==> src/rtl/epcs_read_sequencer_if.sv <==
`default_nettype none
// ---------------------------------------------------------------------------
// Module   : epcs_read_sequencer_if
// Purpose  : Bundles the SPI register-map master port and the read-byte
//            valid/ready stream of the EPCS read sequencer.
// Revision : 1.0 - initial release
// ---------------------------------------------------------------------------
interface epcs_read_sequencer_if;
  logic [2:0]  m_address;
  logic        m_chipselect;
  logic        m_read_n;
  logic        m_write_n;
  logic [15:0] m_writedata;
  logic [15:0] m_readdata;
  logic [7:0]  rd_data;
  logic        rd_valid;
  logic        rd_ready;

  // Sequencer side: drives the SPI bus and sources the byte stream.
  modport master (
    output m_address, m_chipselect, m_read_n, m_write_n, m_writedata,
    input  m_readdata,
    output rd_data, rd_valid,
    input  rd_ready
  );

  // Peripheral/consumer side.
  modport slave (
    input  m_address, m_chipselect, m_read_n, m_write_n, m_writedata,
    output m_readdata,
    input  rd_data, rd_valid,
    output rd_ready
  );
endinterface
`default_nettype wire

==> src/rtl/epcs_read_sequencer.sv <==
`default_nettype none
// ---------------------------------------------------------------------------
// Module   : epcs_read_sequencer
// Purpose  : Drives an SPI master register map to issue an EPCS READ (0x03)
//            command and streams the returned flash bytes out on a
//            valid/ready interface, one byte in flight at a time.
// Revision : 1.0 - initial release
// ---------------------------------------------------------------------------
module epcs_read_sequencer #(
  parameter int LEN_W = 16
) (
  input  logic             clk,
  input  logic             reset_n,
  input  logic             start,
  input  logic [23:0]      flash_addr,
  input  logic [LEN_W-1:0] byte_count,
  output logic             busy,
  output logic             done,
  output logic             error,
  epcs_read_sequencer_if.master bus
);

  typedef enum logic [3:0] {
    IDLE, SEL, SSO_ON, TX_POLL, TX_WR, RX_POLL, RX_RD, OUT, TMT_POLL, SSO_OFF, FIN
  } state_t;

  // Every bus access is phase 0/1 active and phase 2 idle.
  localparam logic [1:0] C_PH_LAST = 2'd2;

  state_t           state_q, state_d;
  logic [1:0]       phase_q, phase_d;
  logic [23:0]      addr_q, addr_d;
  logic [LEN_W-1:0] rem_q, rem_d;
  logic [1:0]       hdr_idx_q, hdr_idx_d;
  logic             in_hdr_q, in_hdr_d;
  logic             err_q, err_d;
  logic             zdone_q, zdone_d;
  logic [3:0]       stat_q, stat_d;     // {E, RRDY, TRDY, TMT} from last read
  logic [7:0]       rd_data_q, rd_data_d;

  logic             w_acc_rd, w_acc_wr, w_last;
  logic [2:0]       w_acc_a;
  logic [15:0]      w_acc_d;
  logic [7:0]       w_tx_byte;
  logic             w_unused_rdata;

  assign w_unused_rdata = ^bus.m_readdata[15:9];
  assign w_last         = (phase_q == C_PH_LAST);

  // Byte to transmit: READ command + 3 address bytes, then dummy zeros.
  always_comb begin
    w_tx_byte = 8'h00;
    if (in_hdr_q) begin
      case (hdr_idx_q)
        2'd0:    w_tx_byte = 8'h03;
        2'd1:    w_tx_byte = addr_q[23:16];
        2'd2:    w_tx_byte = addr_q[15:8];
        default: w_tx_byte = addr_q[7:0];
      endcase
    end
  end

  // State register and datapath registers.
  always_ff @(posedge clk or negedge reset_n) begin
    if (!reset_n) begin
      state_q   <= IDLE;
      phase_q   <= 2'd0;
      addr_q    <= 24'd0;
      rem_q     <= '0;
      hdr_idx_q <= 2'd0;
      in_hdr_q  <= 1'b0;
      err_q     <= 1'b0;
      zdone_q   <= 1'b0;
      stat_q    <= 4'd0;
      rd_data_q <= 8'd0;
    end else begin
      state_q   <= state_d;
      phase_q   <= phase_d;
      addr_q    <= addr_d;
      rem_q     <= rem_d;
      hdr_idx_q <= hdr_idx_d;
      in_hdr_q  <= in_hdr_d;
      err_q     <= err_d;
      zdone_q   <= zdone_d;
      stat_q    <= stat_d;
      rd_data_q <= rd_data_d;
    end
  end

  // Next-state logic, bus access sequencing and outputs.
  always_comb begin
    state_d   = state_q;
    addr_d    = addr_q;
    rem_d     = rem_q;
    hdr_idx_d = hdr_idx_q;
    in_hdr_d  = in_hdr_q;
    err_d     = err_q;
    zdone_d   = 1'b0;
    stat_d    = stat_q;
    rd_data_d = rd_data_q;
    w_acc_rd  = 1'b0;
    w_acc_wr  = 1'b0;
    w_acc_a   = 3'd0;
    w_acc_d   = 16'h0000;
    bus.rd_valid = 1'b0;

    case (state_q)
      IDLE: begin
        if (start) begin
          err_d = 1'b0;
          if (byte_count != '0) begin
            addr_d    = flash_addr;
            rem_d     = byte_count;
            hdr_idx_d = 2'd0;
            in_hdr_d  = 1'b1;
            state_d   = SEL;
          end else begin
            zdone_d = 1'b1;
          end
        end
      end
      SEL: begin
        w_acc_wr = 1'b1; w_acc_a = 3'd5; w_acc_d = 16'h0001;
        if (w_last) state_d = SSO_ON;
      end
      SSO_ON: begin
        w_acc_wr = 1'b1; w_acc_a = 3'd3; w_acc_d = 16'h0400;
        if (w_last) state_d = TX_POLL;
      end
      TX_POLL: begin
        w_acc_rd = 1'b1; w_acc_a = 3'd2;
        if (w_last) begin
          if (stat_q[3]) begin
            err_d   = 1'b1;
            state_d = SSO_OFF;
          end else if (stat_q[1]) begin
            state_d = TX_WR;
          end
        end
      end
      TX_WR: begin
        w_acc_wr = 1'b1; w_acc_a = 3'd1; w_acc_d = {8'h00, w_tx_byte};
        if (w_last) state_d = RX_POLL;
      end
      RX_POLL: begin
        w_acc_rd = 1'b1; w_acc_a = 3'd2;
        if (w_last) begin
          if (stat_q[3]) begin
            err_d   = 1'b1;
            state_d = SSO_OFF;
          end else if (stat_q[2]) begin
            state_d = RX_RD;
          end
        end
      end
      RX_RD: begin
        w_acc_rd = 1'b1; w_acc_a = 3'd0;
        if (phase_q == 2'd1) rd_data_d = bus.m_readdata[7:0];
        if (w_last) begin
          if (in_hdr_q) begin
            // Header echo bytes are dropped; the 4th one opens the data phase.
            if (hdr_idx_q == 2'd3) in_hdr_d = 1'b0;
            else hdr_idx_d = hdr_idx_q + 2'd1;
            state_d = TX_POLL;
          end else begin
            state_d = OUT;
          end
        end
      end
      OUT: begin
        bus.rd_valid = 1'b1;
        if (bus.rd_ready) begin
          if (rem_q != '0) rem_d = rem_q - LEN_W'(1);
          state_d = (rem_q <= LEN_W'(1)) ? TMT_POLL : TX_POLL;
        end
      end
      TMT_POLL: begin
        w_acc_rd = 1'b1; w_acc_a = 3'd2;
        if (w_last) begin
          if (stat_q[3]) begin
            err_d   = 1'b1;
            state_d = SSO_OFF;
          end else if (stat_q[0]) begin
            state_d = SSO_OFF;
          end
        end
      end
      SSO_OFF: begin
        w_acc_wr = 1'b1; w_acc_a = 3'd3; w_acc_d = 16'h0000;
        if (w_last) state_d = FIN;
      end
      FIN:     state_d = IDLE;
      default: state_d = IDLE;
    endcase

    // Two active cycles then one idle; readdata captured on the 2nd cycle.
    bus.m_chipselect = 1'b0;
    bus.m_read_n     = 1'b1;
    bus.m_write_n    = 1'b1;
    bus.m_address    = 3'd0;
    bus.m_writedata  = 16'h0000;
    if ((w_acc_rd || w_acc_wr) && !w_last) begin
      bus.m_chipselect = 1'b1;
      bus.m_read_n     = ~w_acc_rd;
      bus.m_write_n    = ~w_acc_wr;
      bus.m_address    = w_acc_a;
      bus.m_writedata  = w_acc_d;
    end
    if (w_acc_rd && phase_q == 2'd1) stat_d = bus.m_readdata[8:5];
    if (w_acc_rd || w_acc_wr) phase_d = w_last ? 2'd0 : phase_q + 2'd1;
    else phase_d = 2'd0;

    bus.rd_data = rd_data_q;
    busy  = (state_q != IDLE) && (state_q != FIN);
    done  = (state_q == FIN) || zdone_q;
    error = err_q;
  end

endmodule
`default_nettype wire

==> src/flat_wrapper.sv <==
// flat-port wrapper written by rule: the top's interface ports become plain ports
module epcs_read_sequencer_flat 
#(
  parameter int LEN_W = 16
)
  (clk, reset_n, start, flash_addr, byte_count, busy, done, error, bus_m_address, bus_m_chipselect, bus_m_read_n, bus_m_write_n, bus_m_writedata, bus_m_readdata, bus_rd_data, bus_rd_valid, bus_rd_ready);
  epcs_read_sequencer_if bus_i ();
  input  logic clk;
  input  logic reset_n;
  input  logic start;
  input  logic [23:0] flash_addr;
  input  logic [LEN_W-1:0] byte_count;
  output logic busy;
  output logic done;
  output logic error;
  output wire logic [$bits(bus_i.m_address)-1:0] bus_m_address;
  output wire logic [$bits(bus_i.m_chipselect)-1:0] bus_m_chipselect;
  output wire logic [$bits(bus_i.m_read_n)-1:0] bus_m_read_n;
  output wire logic [$bits(bus_i.m_write_n)-1:0] bus_m_write_n;
  output wire logic [$bits(bus_i.m_writedata)-1:0] bus_m_writedata;
  input wire logic [$bits(bus_i.m_readdata)-1:0] bus_m_readdata;
  output wire logic [$bits(bus_i.rd_data)-1:0] bus_rd_data;
  output wire logic [$bits(bus_i.rd_valid)-1:0] bus_rd_valid;
  input wire logic [$bits(bus_i.rd_ready)-1:0] bus_rd_ready;
  assign bus_m_address = bus_i.m_address;
  assign bus_m_chipselect = bus_i.m_chipselect;
  assign bus_m_read_n = bus_i.m_read_n;
  assign bus_m_write_n = bus_i.m_write_n;
  assign bus_m_writedata = bus_i.m_writedata;
  assign bus_i.m_readdata = bus_m_readdata;
  assign bus_rd_data = bus_i.rd_data;
  assign bus_rd_valid = bus_i.rd_valid;
  assign bus_i.rd_ready = bus_rd_ready;
  epcs_read_sequencer #(.LEN_W(LEN_W)) u_core (.clk(clk), .reset_n(reset_n), .start(start), .flash_addr(flash_addr), .byte_count(byte_count), .busy(busy), .done(done), .error(error), .bus(bus_i));
endmodule
==> config.mk <==
export PLATFORM = asap7
export DESIGN_NAME = epcs_read_sequencer_flat
export DESIGN_NICKNAME = d
export VERILOG_FILES = /design/src/rtl/epcs_read_sequencer_if.sv /design/src/rtl/epcs_read_sequencer.sv /design/src/flat_wrapper.sv
export SDC_FILE = /design/constraint.sdc
export NUM_CORES = 1
export LEC_CHECK = 0
export ABC_AREA = 1
export BUFFER_PORTS_ARGS = -buffer_cell BUFx2_ASAP7_75t_R
export CAP_MARGIN = 0
export CORE_UTILIZATION = 50
export CORNER = TC
export CTS_BUF_LIST = BUFx4_ASAP7_75t_R BUFx8_ASAP7_75t_R
export DETAILED_ROUTE_END_ITERATION = 7
export PLACE_DENSITY = 0.74
export SLEW_MARGIN = 40
export SYNTH_ARGS = -nofsm -noshare
export SYNTH_HDL_FRONTEND = slang
export SYNTH_SLANG_ARGS = --single-unit
==> constraint.sdc <==
# times in ps, capacitances in fF
create_clock -name clk -period 360 [get_ports clk]
set_input_delay 72 -clock clk [delete_from_list [all_inputs] [get_ports clk]]
set_output_delay 72 -clock clk [all_outputs]
set_load 2 [all_outputs]
==> impl_metrics.json, run 1 <==
{
  "cp_max_fo": 7,
  "powerDensity_nw_per_um2": 18500,
  "maxCapViolations": 0,
  "clock_latency_ps": 62,
  "cts_tree": "done",
  "cts_htree_levels": 3,
  "hold_depth": 2,
  "comb_power_share": 0.618,
  "clockBufferDepth": 2,
  "rsz0062_at_grt": "true",
  "cpMaxStageDelayCell": "DFFASRHQNx1",
  "critPathBufInv": 2,
  "clk_pin_slew_ps": 21,
  "timing.rr.start": "u_core.state_q[3]$_DFFE_PN0P_",
  "area_delta_synth_final_pct": 25.0,
  "failed_checks": "negative setup slack",
  "postRouteAntennaNets": 0,
  "hold_slack_ps": 27.6,
  "setup_viol": 13,
  "initialDrtViolationCount": 84,
  "synth-seq-cells": 63,
  "multiInputGateArea_um2": 35.5,
  "slew-limit-headroom": 0.549,
  "num_vias": 4731,
  "grt_max_degree": 46,
  "finalNetCount": 721,
  "grt_pass1_wl_um": 2140,
  "fill_cells": 673,
  "grt-ovfl-total": 0,
  "path_delay_family": "simple AND/OR/NAND/NOR gates",
  "crit_required_ps": 288,
  "numCtsBuffers": 9,
  "slew_violations": 0,
  "mostFrequentLayoutCells": "81 x NOR2x1, 68 x NAND2x1, 65 x BUFx2",
  "path_depth": 9,
  "dpl_cell_area_um2": 74.1,
  "r2r_setup_slack_ps": 13,
  "die_w_um": 13.3,
  "synth_seq_area_share": 0.376,
  "worstSetupEndpointType": "output pin",
  "status": "complete, but fails checks",
  "hpwl_um": 952,
  "core-area_um2": 124,
  "wl_per_cell_um": 1.74,
  "gp_congestion": 0.565,
  "reg2reg_depth": 12,
  "n_antenna_cell": 0,
  "switchingPower_mw": 0.662,
  "power.leakage_nw": 59.3,
  "hold_start": "flash_addr[12]",
  "rows": 41,
  "fmax_mhz": 2480,
  "design_area_um2": 79.4,
  "cp_common_cell": "NOR2x1",
  "p_seq_frac": 0.292,
  "wl_um": 1300,
  "post-route-min-period_ps": 404,
  "first_pass_iters": 3,
  "crit_chain": "INVx1, NOR2x1, NAND2x1, NAND2x1, NOR2x1, AOI21x1, NAND2x2, NOR2x1, BUFx3",
  "period_share": 1.12,
  "root_buffer": "BUFx4",
  "syn_avg_cell_area_um2": 0.132,
  "min_to": "u_core.addr_q[12]$_DFFE_PN0P_",
  "crit_path_start_kind": "flip-flop",
  "die_y_um": 13.3,
  "swShare": 0.451,
  "grt_usage": 0.0936,
  "cts_sinks": 63,
  "syn_inst": 483,
  "netlist_area_um2": 63.6,
  "ir_drop_uv": 11000,
  "port_buffers": 79,
  "die-area_um2": 176,
  "layout_commonest_cell": "NOR2x1",
  "drive_gt1_frac": 0.328,
  "yosys_warnings": 1,
  "dpl_worst_slack_ps": -1.68,
  "drc_errors": 0,
  "tightest_slew_ps": 144,
  "cts_hold_buf": 0,
  "hold_class": "in -> reg",
  "power.internal_mw": 0.806,
  "hold_violations": 0,
  "start_util": 0.511,
  "synthDistinctLibCells": 34,
  "clockPowerShare": 0.091,
  "fin_ws_ps": -43.8,
  "reg2reg_to": "u_core.rem_q[7]$_DFFE_PN0P_",
  "pin_count": 94,
  "max_stage_delay_ps": 71,
  "worst_ep_arrival_time_ps": 332,
  "path_class": "reg -> out",
  "via_per_inst": 6.34,
  "grt_pass1_vias": 4620,
  "seq_area_um2": 23.9,
  "skew_ps": 4.28
}
## area by class of cell
type,count,share of cell area
clock buffer,10,0.0138
inverter,50,0.0312
tap,82,0.0301
clock inverter,4,0.00349
sequential,63,0.301
tie,70,0.0385
timing repair buffer,124,0.136
multi-input combinational,343,0.447
## cells by family (layout without fill, tap and decap cells)
| kind of cell | Yosys count | after routing | share of synthesized area |
|---|---|---|---|
| AO/OA/AOI/OAI | 127 | 127 | 0.215 |
| XOR/XNOR | 6 | 6 | 0.0151 |
| buffers and inverters | 75 | 188 | 0.0736 |
| flip-flops | 63 | 63 | 0.376 |
| other | 2 | 70 | 0.00138 |
| AND/OR/NAND/NOR | 210 | 210 | 0.319 |
## metrics by stage
stage	power [mW]	util	cells	setup TNS, ps
5_1_grt	1.53	0.639	746	-565
4_1_cts	1.45	0.632	740	-414
3_3_place_gp	1.20	0.596	704	-0.913
6_report	1.47	0.639	746	-416
3_5_place_dp	1.21	0.596	704	-1.68
2_1_floorplan	1.11	-	551	0
## how the worst max path moves through the flow
stage | endpoint | slack, ps | start
2_1_floorplan | bus_m_writedata[1] | 0.3 | u_core.state_q[2]$_DFFE_PN0P_
3_3_place_gp | bus_m_address[1] | -0.9 | u_core.state_q[0]$_DFFE_PN0P_
3_5_place_dp | bus_m_address[1] | -2 | u_core.state_q[0]$_DFFE_PN0P_
4_1_cts | bus_m_writedata[2] | -46 | u_core.state_q[2]$_DFFE_PN0P_
5_1_grt | bus_m_writedata[2] | -58 | u_core.state_q[2]$_DFFE_PN0P_
6_report | bus_m_writedata[5] | -44 | u_core.state_q[2]$_DFFE_PN0P_
## state kept, by name, summed over array words and instances (netlist names)
| signal | cells |
|---|---|
| u_core.state_q | 4 |
| u_core.error | 1 |
| u_core.zdone_q | 1 |
| u_core.rem_q | 16 |
| u_core.addr_q | 24 |
| u_core.bus.rd_data | 8 |
| u_core.stat_q | 4 |
| u_core.in_hdr_q | 1 |
| u_core.hdr_idx_q | 2 |
| u_core.phase_q | 2 |
## cells in the mapped netlist (all sizes together)
cell / number / share of area
OR2: 1 / 0.0014
OAI22: 3 / 0.0069
AND2: 16 / 0.024
AOI21: 12 / 0.022
NOR3: 3 / 0.0076
NAND2: 77 / 0.11
OR3: 1 / 0.0014
AOI22: 2 / 0.0046
INV: 50 / 0.037
TIELO: 1 / 0.00069
OAI21: 30 / 0.055
OA21: 25 / 0.040
NAND3: 14 / 0.035
BUF: 25 / 0.037
AO32: 1 / 0.0018
NOR2: 89 / 0.13
XOR2: 6 / 0.015
AO221: 1 / 0.0023
AO21: 44 / 0.061
AND4: 2 / 0.0032
DFFASRHQN: 63 / 0.38
AOI211: 2 / 0.0055
OA22: 7 / 0.016
AND3: 7 / 0.0096
TIEHI: 1 / 0.00069
## routing by layer
metal | track usage | wire [µm]
M4 | 0.0275 | 124
M6 | 0 | 0
M2 | 0.204 | 468
M3 | 0.192 | 651
M7 | 0 | 0
M5 | 0.0355 | 51
## power groups by stage
stage / combinational [mW] / clock (mW) / sequential [mW]
4_1_cts: 0.884 / 0.135 / 0.428
3_3_place_gp: 0.769 / 0 / 0.436
5_1_grt: 0.949 / 0.143 / 0.434
6_report: 0.907 / 0.133 / 0.428
2_1_floorplan: 0.699 / 0 / 0.408
3_5_place_dp: 0.778 / 0 / 0.437
## repair_timing
action / CTS / global route
endpoints found under the hold margin: 0 / 0
setup buffers: 22 / 7
setup endpoints to repair: 14 / 25
pin swaps: 13 / 5
resized for setup: 38 / 7
Power figures use the tool's default switching activity.
==> run 2, diff against run 1 <==
==> constraint.sdc (replaced) <==
# times in ps, capacitances in fF
create_clock -name clk -period 360 [get_ports clk]
set_input_delay 36 -clock clk [delete_from_list [all_inputs] [get_ports clk]]
set_output_delay 36 -clock clk [all_outputs]
set_load 2 [all_outputs]
==> run 2 against run 1 <==
  * The run still ends with negative setup slack unresolved
  * Critical path depth unchanged
  * Clock skew decreased by 0.18 ps
  * Sequential cell count unchanged
  * Largest cell class unchanged
==> impl_metrics.json, run 2 (synthesis gave the netlist of run 1 again) <==
{
  "status": "complete, but fails checks",
  "failed_checks": "negative setup slack",
  "cts_htree_levels": 3,
  "grt-ovfl-total": 0,
  "power.internal_mw": 0.820,
  "cp_max_fo": 7,
  "top_layer": "M5",
  "wl_per_cell_um": 1.68,
  "hpwl_um": 949,
  "r2r_setup_slack_ps": 8,
  "via_per_inst": 6.19,
  "path_class": "reg -> out",
  "comb_power_share": 0.615,
  "fmax_mhz": 2660,
  "finalNetCount": 762,
  "hold_class": "in -> async",
  "grt_pass1_wl_um": 2170,
  "crit_required_ps": 324,
  "first_pass_iters": 4,
  "cts_tree": "done",
  "dpl_cell_area_um2": 73.4,
  "postRouteAntennaNets": 0,
  "port_buffers": 79,
  "rows": 41,
  "reg2reg_to": "u_core.addr_q[19]$_DFFE_PN0P_",
  "largest_register_ffs": 24,
  "pin_count": 94,
  "num_vias": 4883,
  "post-route-min-period_ps": 376,
  "timing.rr.start": "u_core.state_q[1]$_DFFE_PN0P_",
  "skew_ps": 4.10,
  "swShare": 0.451,
  "critPathBufInv": 2,
  "die_y_um": 13.3,
  "clockBufferDepth": 2,
  "cpMaxStageDelayCell": "DFFASRHQNx1",
  "power.leakage_nw": 62.9,
  "clk_pin_slew_ps": 23,
  "slew_violations": 0,
  "reg2reg_depth": 10,
  "worst_ep_arrival_time_ps": 340,
  "fin_ws_ps": -15.9,
  "setup_viol": 8,
  "die_w_um": 13.3,
  "area_delta_synth_final_pct": 30.5,
  "max_stage_delay_ps": 75,
  "design_area_um2": 83.0,
  "mostFrequentLayoutCells": "104 x BUFx2, 80 x NOR2x1, 64 x NAND2x1",
  "start_util": 0.511,
  "cts_sinks": 63,
  "core-area_um2": 124,
  "maxCapViolations": 0,
  "root_buffer": "BUFx4",
  "n_antenna_cell": 0,
  "numCtsBuffers": 9,
  "wl_m2_um": 484,
  "wl_m3_um": 674,
  "grt_pass1_vias": 4650,
  "worstSetupEndpointType": "output pin",
  "drive_gt1_frac": 0.378,
  "path_delay_family": "simple AND/OR/NAND/NOR gates",
  "clockPowerShare": 0.098,
  "p_seq_frac": 0.287,
  "switchingPower_mw": 0.674,
  "wl_m4_um": 113,
  "rsz0062_at_grt": "true",
  "hold_slack_ps": 3.71,
  "grt_usage": 0.0934,
  "regMostFlops": "u_core.addr_q",
  "crit_path_start_kind": "flip-flop",
  "layout_commonest_cell": "BUFx2",
  "drc_errors": 0,
  "grt_max_degree": 46,
  "wl_um": 1330,
  "ir_drop_uv": 10800,
  "slew-limit-headroom": 0.700,
  "gp_congestion": 0.554,
  "die-area_um2": 176,
  "tightest_slew_ps": 95.9,
  "period_share": 1.04,
  "powerDensity_nw_per_um2": 18000,
  "clock_latency_ps": 63,
  "initialDrtViolationCount": 93,
  "crit_chain": "BUFx6f, AND2x4, NAND2x2, NAND2x1, NOR2x1, AOI21x1, NAND2x2, NOR2x1, BUFx3",
  "hold_violations": 0
}
-- run 2: tightest hold or removal path: stages --
cell	delay, ps
BUFx2	13
BUFx2	22
BUFx10	26
-- run 2: worst max-delay path by stage --
stage                                       start                     endpoint  cells past startpoint
CTS                 u_core.state_q[1]$_DFFE_PN0P_           bus_m_writedata[3]                      9
detailed placement  u_core.state_q[1]$_DFFE_PN0P_  u_core.rem_q[4]$_DFFE_PN0P_                      9
global route        u_core.state_q[1]$_DFFE_PN0P_           bus_m_writedata[2]                      9
floorplan           u_core.state_q[2]$_DFFE_PN0P_           bus_m_writedata[1]                      9
global placement    u_core.state_q[1]$_DFFE_PN0P_             bus_m_address[1]                      9
finish              u_core.state_q[1]$_DFFE_PN0P_           bus_m_writedata[1]                      9
-- run 2: through the flow --
step                setup TNS, ps  total power [mW]  setup WS (ps)  utilization  instances
floorplan                       0              1.11           36.3            -        551
global placement                0              1.18           19.7        0.591        699
detailed placement              0              1.19           17.3        0.591        699
CTS                          -134              1.45          -18.8        0.647        767
global route                 -249              1.55          -29.6        0.667        789
finish                       -101              1.49          -15.9        0.667        789
-- run 2: area by class of cell --
type                    count  area [µm²]
inverters                  50        2.43
repair buffers            165        13.9
clock buffers              11        1.20
fillers                   631        41.4
tie cells                  70        3.06
clock inverters             5       0.394
flip-flops and latches     63        23.9
well taps                  82        2.39
multi-input cells         343        35.8
-- run 2: repair_timing --
action / CTS / global route
pin swaps: 18 / 20
gates resized for setup: 32 / 10
setup buffers: 19 / 18
endpoints found under the setup margin: 12 / 39
endpoints found under the hold margin: 36 / 12
hold buffers: 33 / 2
-- run 2: power groups by stage --
stage | Clock [mW] | Combinational (mW) | Sequential, mW
floorplan | 0 | 0.699 | 0.408
global placement | 0 | 0.748 | 0.437
detailed placement | 0 | 0.757 | 0.438
CTS | 0.148 | 0.868 | 0.429
global route | 0.155 | 0.963 | 0.436
finish | 0.146 | 0.919 | 0.429
-- run 2: per-layer routing --
metal,up-vias,GRT usage
M4,64,0.0253
M3,275,0.193
M5,0,0.0343
M2,2627,0.205
M6,0,0
M7,-,0
M1,1917,-
==> run 3, diff against run 2 <==
==> constraint.sdc (replaced) <==
# times in ps, capacitances in fF
create_clock -name clk -period 360 [get_ports clk]
set_input_delay 108 -clock clk [delete_from_list [all_inputs] [get_ports clk]]
set_output_delay 108 -clock clk [all_outputs]
set_load 2 [all_outputs]
==> run 3 against run 2 <==
  * The flow still finishes with violations (negative setup slack)
  * Clock skew fell by 0.19 ps
  * Sequential share of layout area rose by 0.21 points
  * Total power rose by 4.5%
  * Hold slack improved by 53 ps
  * Count of clock-buffer cells in the layout rose by 1
  * Critical path type unchanged
  * Sequential cell count did not move
  * Setup slack got worse by 61 ps
  * Critical path depth rose by 1
==> impl_metrics.json, run 3 (synthesis gave the netlist of run 1 again) <==
{
  "status": "complete, but fails checks",
  "failed_checks": "negative setup slack",
  "grt_pass1_vias": 4618,
  "period_share": 1.21,
  "die-area_um2": 176,
  "worstSetupEndpointType": "output pin",
  "grt_max_degree": 39,
  "path_depth": 10,
  "fin_ws_ps": -76.6,
  "start_util": 0.511,
  "largest_register_ffs": 24,
  "max_stage_delay_ps": 62,
  "layout_commonest_cell": "NOR2x1",
  "clock_latency_ps": 63,
  "setup_viol": 16,
  "port_buffers": 79,
  "cts_tree": "done",
  "instances_no_fill": 773,
  "num_vias": 4800,
  "initialDrtViolationCount": 58,
  "fill_cells": 657,
  "worst_ep_arrival_time_ps": 329,
  "cts_sinks": 63,
  "wl_m4_um": 138,
  "hpwl_um": 990,
  "cp_max_fo": 7,
  "wl_per_cell_um": 1.72,
  "power.leakage_nw": 63.9,
  "hold_class": "in -> async",
  "reg2reg_depth": 12,
  "gp_congestion": 0.564,
  "clockBufferDepth": 2,
  "swShare": 0.438,
  "wl_um": 1330,
  "die_y_um": 13.3,
  "clockPowerShare": 0.088,
  "maxCapViolations": 0,
  "rows": 41,
  "first_pass_iters": 4,
  "root_buffer": "BUFx4",
  "regMostFlops": "u_core.addr_q",
  "pin_count": 94,
  "switchingPower_mw": 0.684,
  "dpl_cell_area_um2": 76.9,
  "rsz0062_at_grt": "true",
  "drive_gt1_frac": 0.357,
  "path_delay_family": "simple AND/OR/NAND/NOR gates",
  "grt-ovfl-total": 0,
  "skew_ps": 3.91,
  "design_area_um2": 82.3,
  "critPathBufInv": 3,
  "n_antenna_cell": 0,
  "finalNetCount": 746,
  "slew_violations": 0,
  "postRouteAntennaNets": 0,
  "cpMaxStageDelayCell": "DFFASRHQNx1",
  "post-route-min-period_ps": 437,
  "mostFrequentLayoutCells": "80 x NOR2x1, 68 x NAND2x1, 63 x DFFASRHQNx1, 63 x TIEHIx1, 62 x BUFx2",
  "numCtsBuffers": 9,
  "area_delta_synth_final_pct": 29.6,
  "ir_drop_uv": 12300,
  "cts_htree_levels": 3,
  "core-area_um2": 124,
  "crit_required_ps": 252,
  "fmax_mhz": 2290,
  "setup_tns_ps": -857,
  "grt_pass1_wl_um": 2160,
  "crit_chain": "BUFx6f, BUFx6f, AND2x4, NAND2x2, NAND2x1, NOR2x1, AOI21x1, NAND2x2, NOR2x1, BUFx3",
  "drc_errors": 0,
  "clk_pin_slew_ps": 20,
  "power.internal_mw": 0.878,
  "finish.utilization": 0.662,
  "hold_violations": 0,
  "wl_m3_um": 674,
  "timing.rr.start": "u_core.state_q[2]$_DFFE_PN0P_",
  "comb_power_share": 0.639,
  "cp-startpoint": "u_core.state_q[1]$_DFFE_PN0P_",
  "powerDensity_nw_per_um2": 19000,
  "die_w_um": 13.3,
  "wl_m2_um": 473,
  "p_seq_frac": 0.273,
  "crit_path_start_kind": "flip-flop",
  "tightest_slew_ps": 124,
  "placed_cells": 731,
  "grt_usage": 0.0937,
  "path_class": "reg -> out",
  "slew-limit-headroom": 0.614,
  "via_per_inst": 6.21
}
-- run 3: metrics by stage --
step | setup WS, ps | hold slack (ps) | total power, mW
CTS | -77.5 | 58.7 | 1.49
global placement | -13.8 | 64.1 | 1.27
floorplan | -24.1 | 62.0 | 1.11
detailed placement | -15.3 | 65.6 | 1.28
global route | -89.4 | 58.5 | 1.62
finish | -76.6 | 56.5 | 1.56
-- run 3: worst paths after layout --
path | endpoint | slack (ps)
setup / recovery | bus_m_writedata[6] | -77
hold / removal | u_core.rem_q[7]$_DFFE_PN0P_ | 57
setup reg to reg | u_core.rem_q[7]$_DFFE_PN0P_ | 8
hold reg to reg | u_core.phase_q[1]$_DFF_PN0_ | 66
max in group asynchronous | u_core.bus.rd_data[0]$_DFFE_PN0P_ | 210
min in group clk | u_core.addr_q[7]$_DFFE_PN0P_ | 63
-- run 3: layout make-up --
class                      count  area [µm²]  share of cell area
tie                           70        3.06              0.0372
inverter                      50        2.42              0.0294
multi-input combinational    344        35.7               0.433
clock inverter                 4       0.262             0.00319
sequential                    63        23.9               0.290
timing repair buffer         148        13.4               0.163
clock buffer                  12        1.22              0.0149
tap                           82        2.39              0.0290
-- run 3: timing repair --
action / 4_1_cts / 5_1_grt
pin swaps: 7 / 8
gates resized for setup: 15 / 37
hold buffers: 0 / 0
setup buffers: 18 / 12
cloned: 0 / 1
endpoints found under the setup margin: 16 / 32
-- run 3: power by group through the flow --
stage	registers, mW	logic, mW	clock network (mW)
2_1_floorplan	0.409	0.702	0
3_3_place_gp	0.430	0.840	0
3_5_place_dp	0.431	0.850	0
4_1_cts	0.427	0.924	0.139
5_1_grt	0.434	1.04	0.148
6_report	0.427	0.998	0.138
-- run 3: routing by layer --
| metal | track usage | vias to the layer above | part of all wire |
|---|---|---|---|
| M5 | 0.0304 | 0 | 0.035 |
| M3 | 0.193 | 291 | 0.51 |
| M2 | 0.203 | 2562 | 0.35 |
| M4 | 0.0333 | 61 | 0.10 |
| M1 | - | 1886 | - |
| M7 | 0 | - | 0 |
| M6 | 0 | 0 | 0 |
-- run 3: worst register-to-register path, stage by stage (launching register included) --
cell,delay (ps)
DFFASRHQNx1,74
BUFx3,34
NOR2x2,20
BUFx6f,23
NAND2x2,13
BUFx3,27
BUFx6f,28
OAI21x1,22
AOI21x1,16
NOR2x2,21
BUFx4f,30
NOR2x1,15
AOI21x1,14
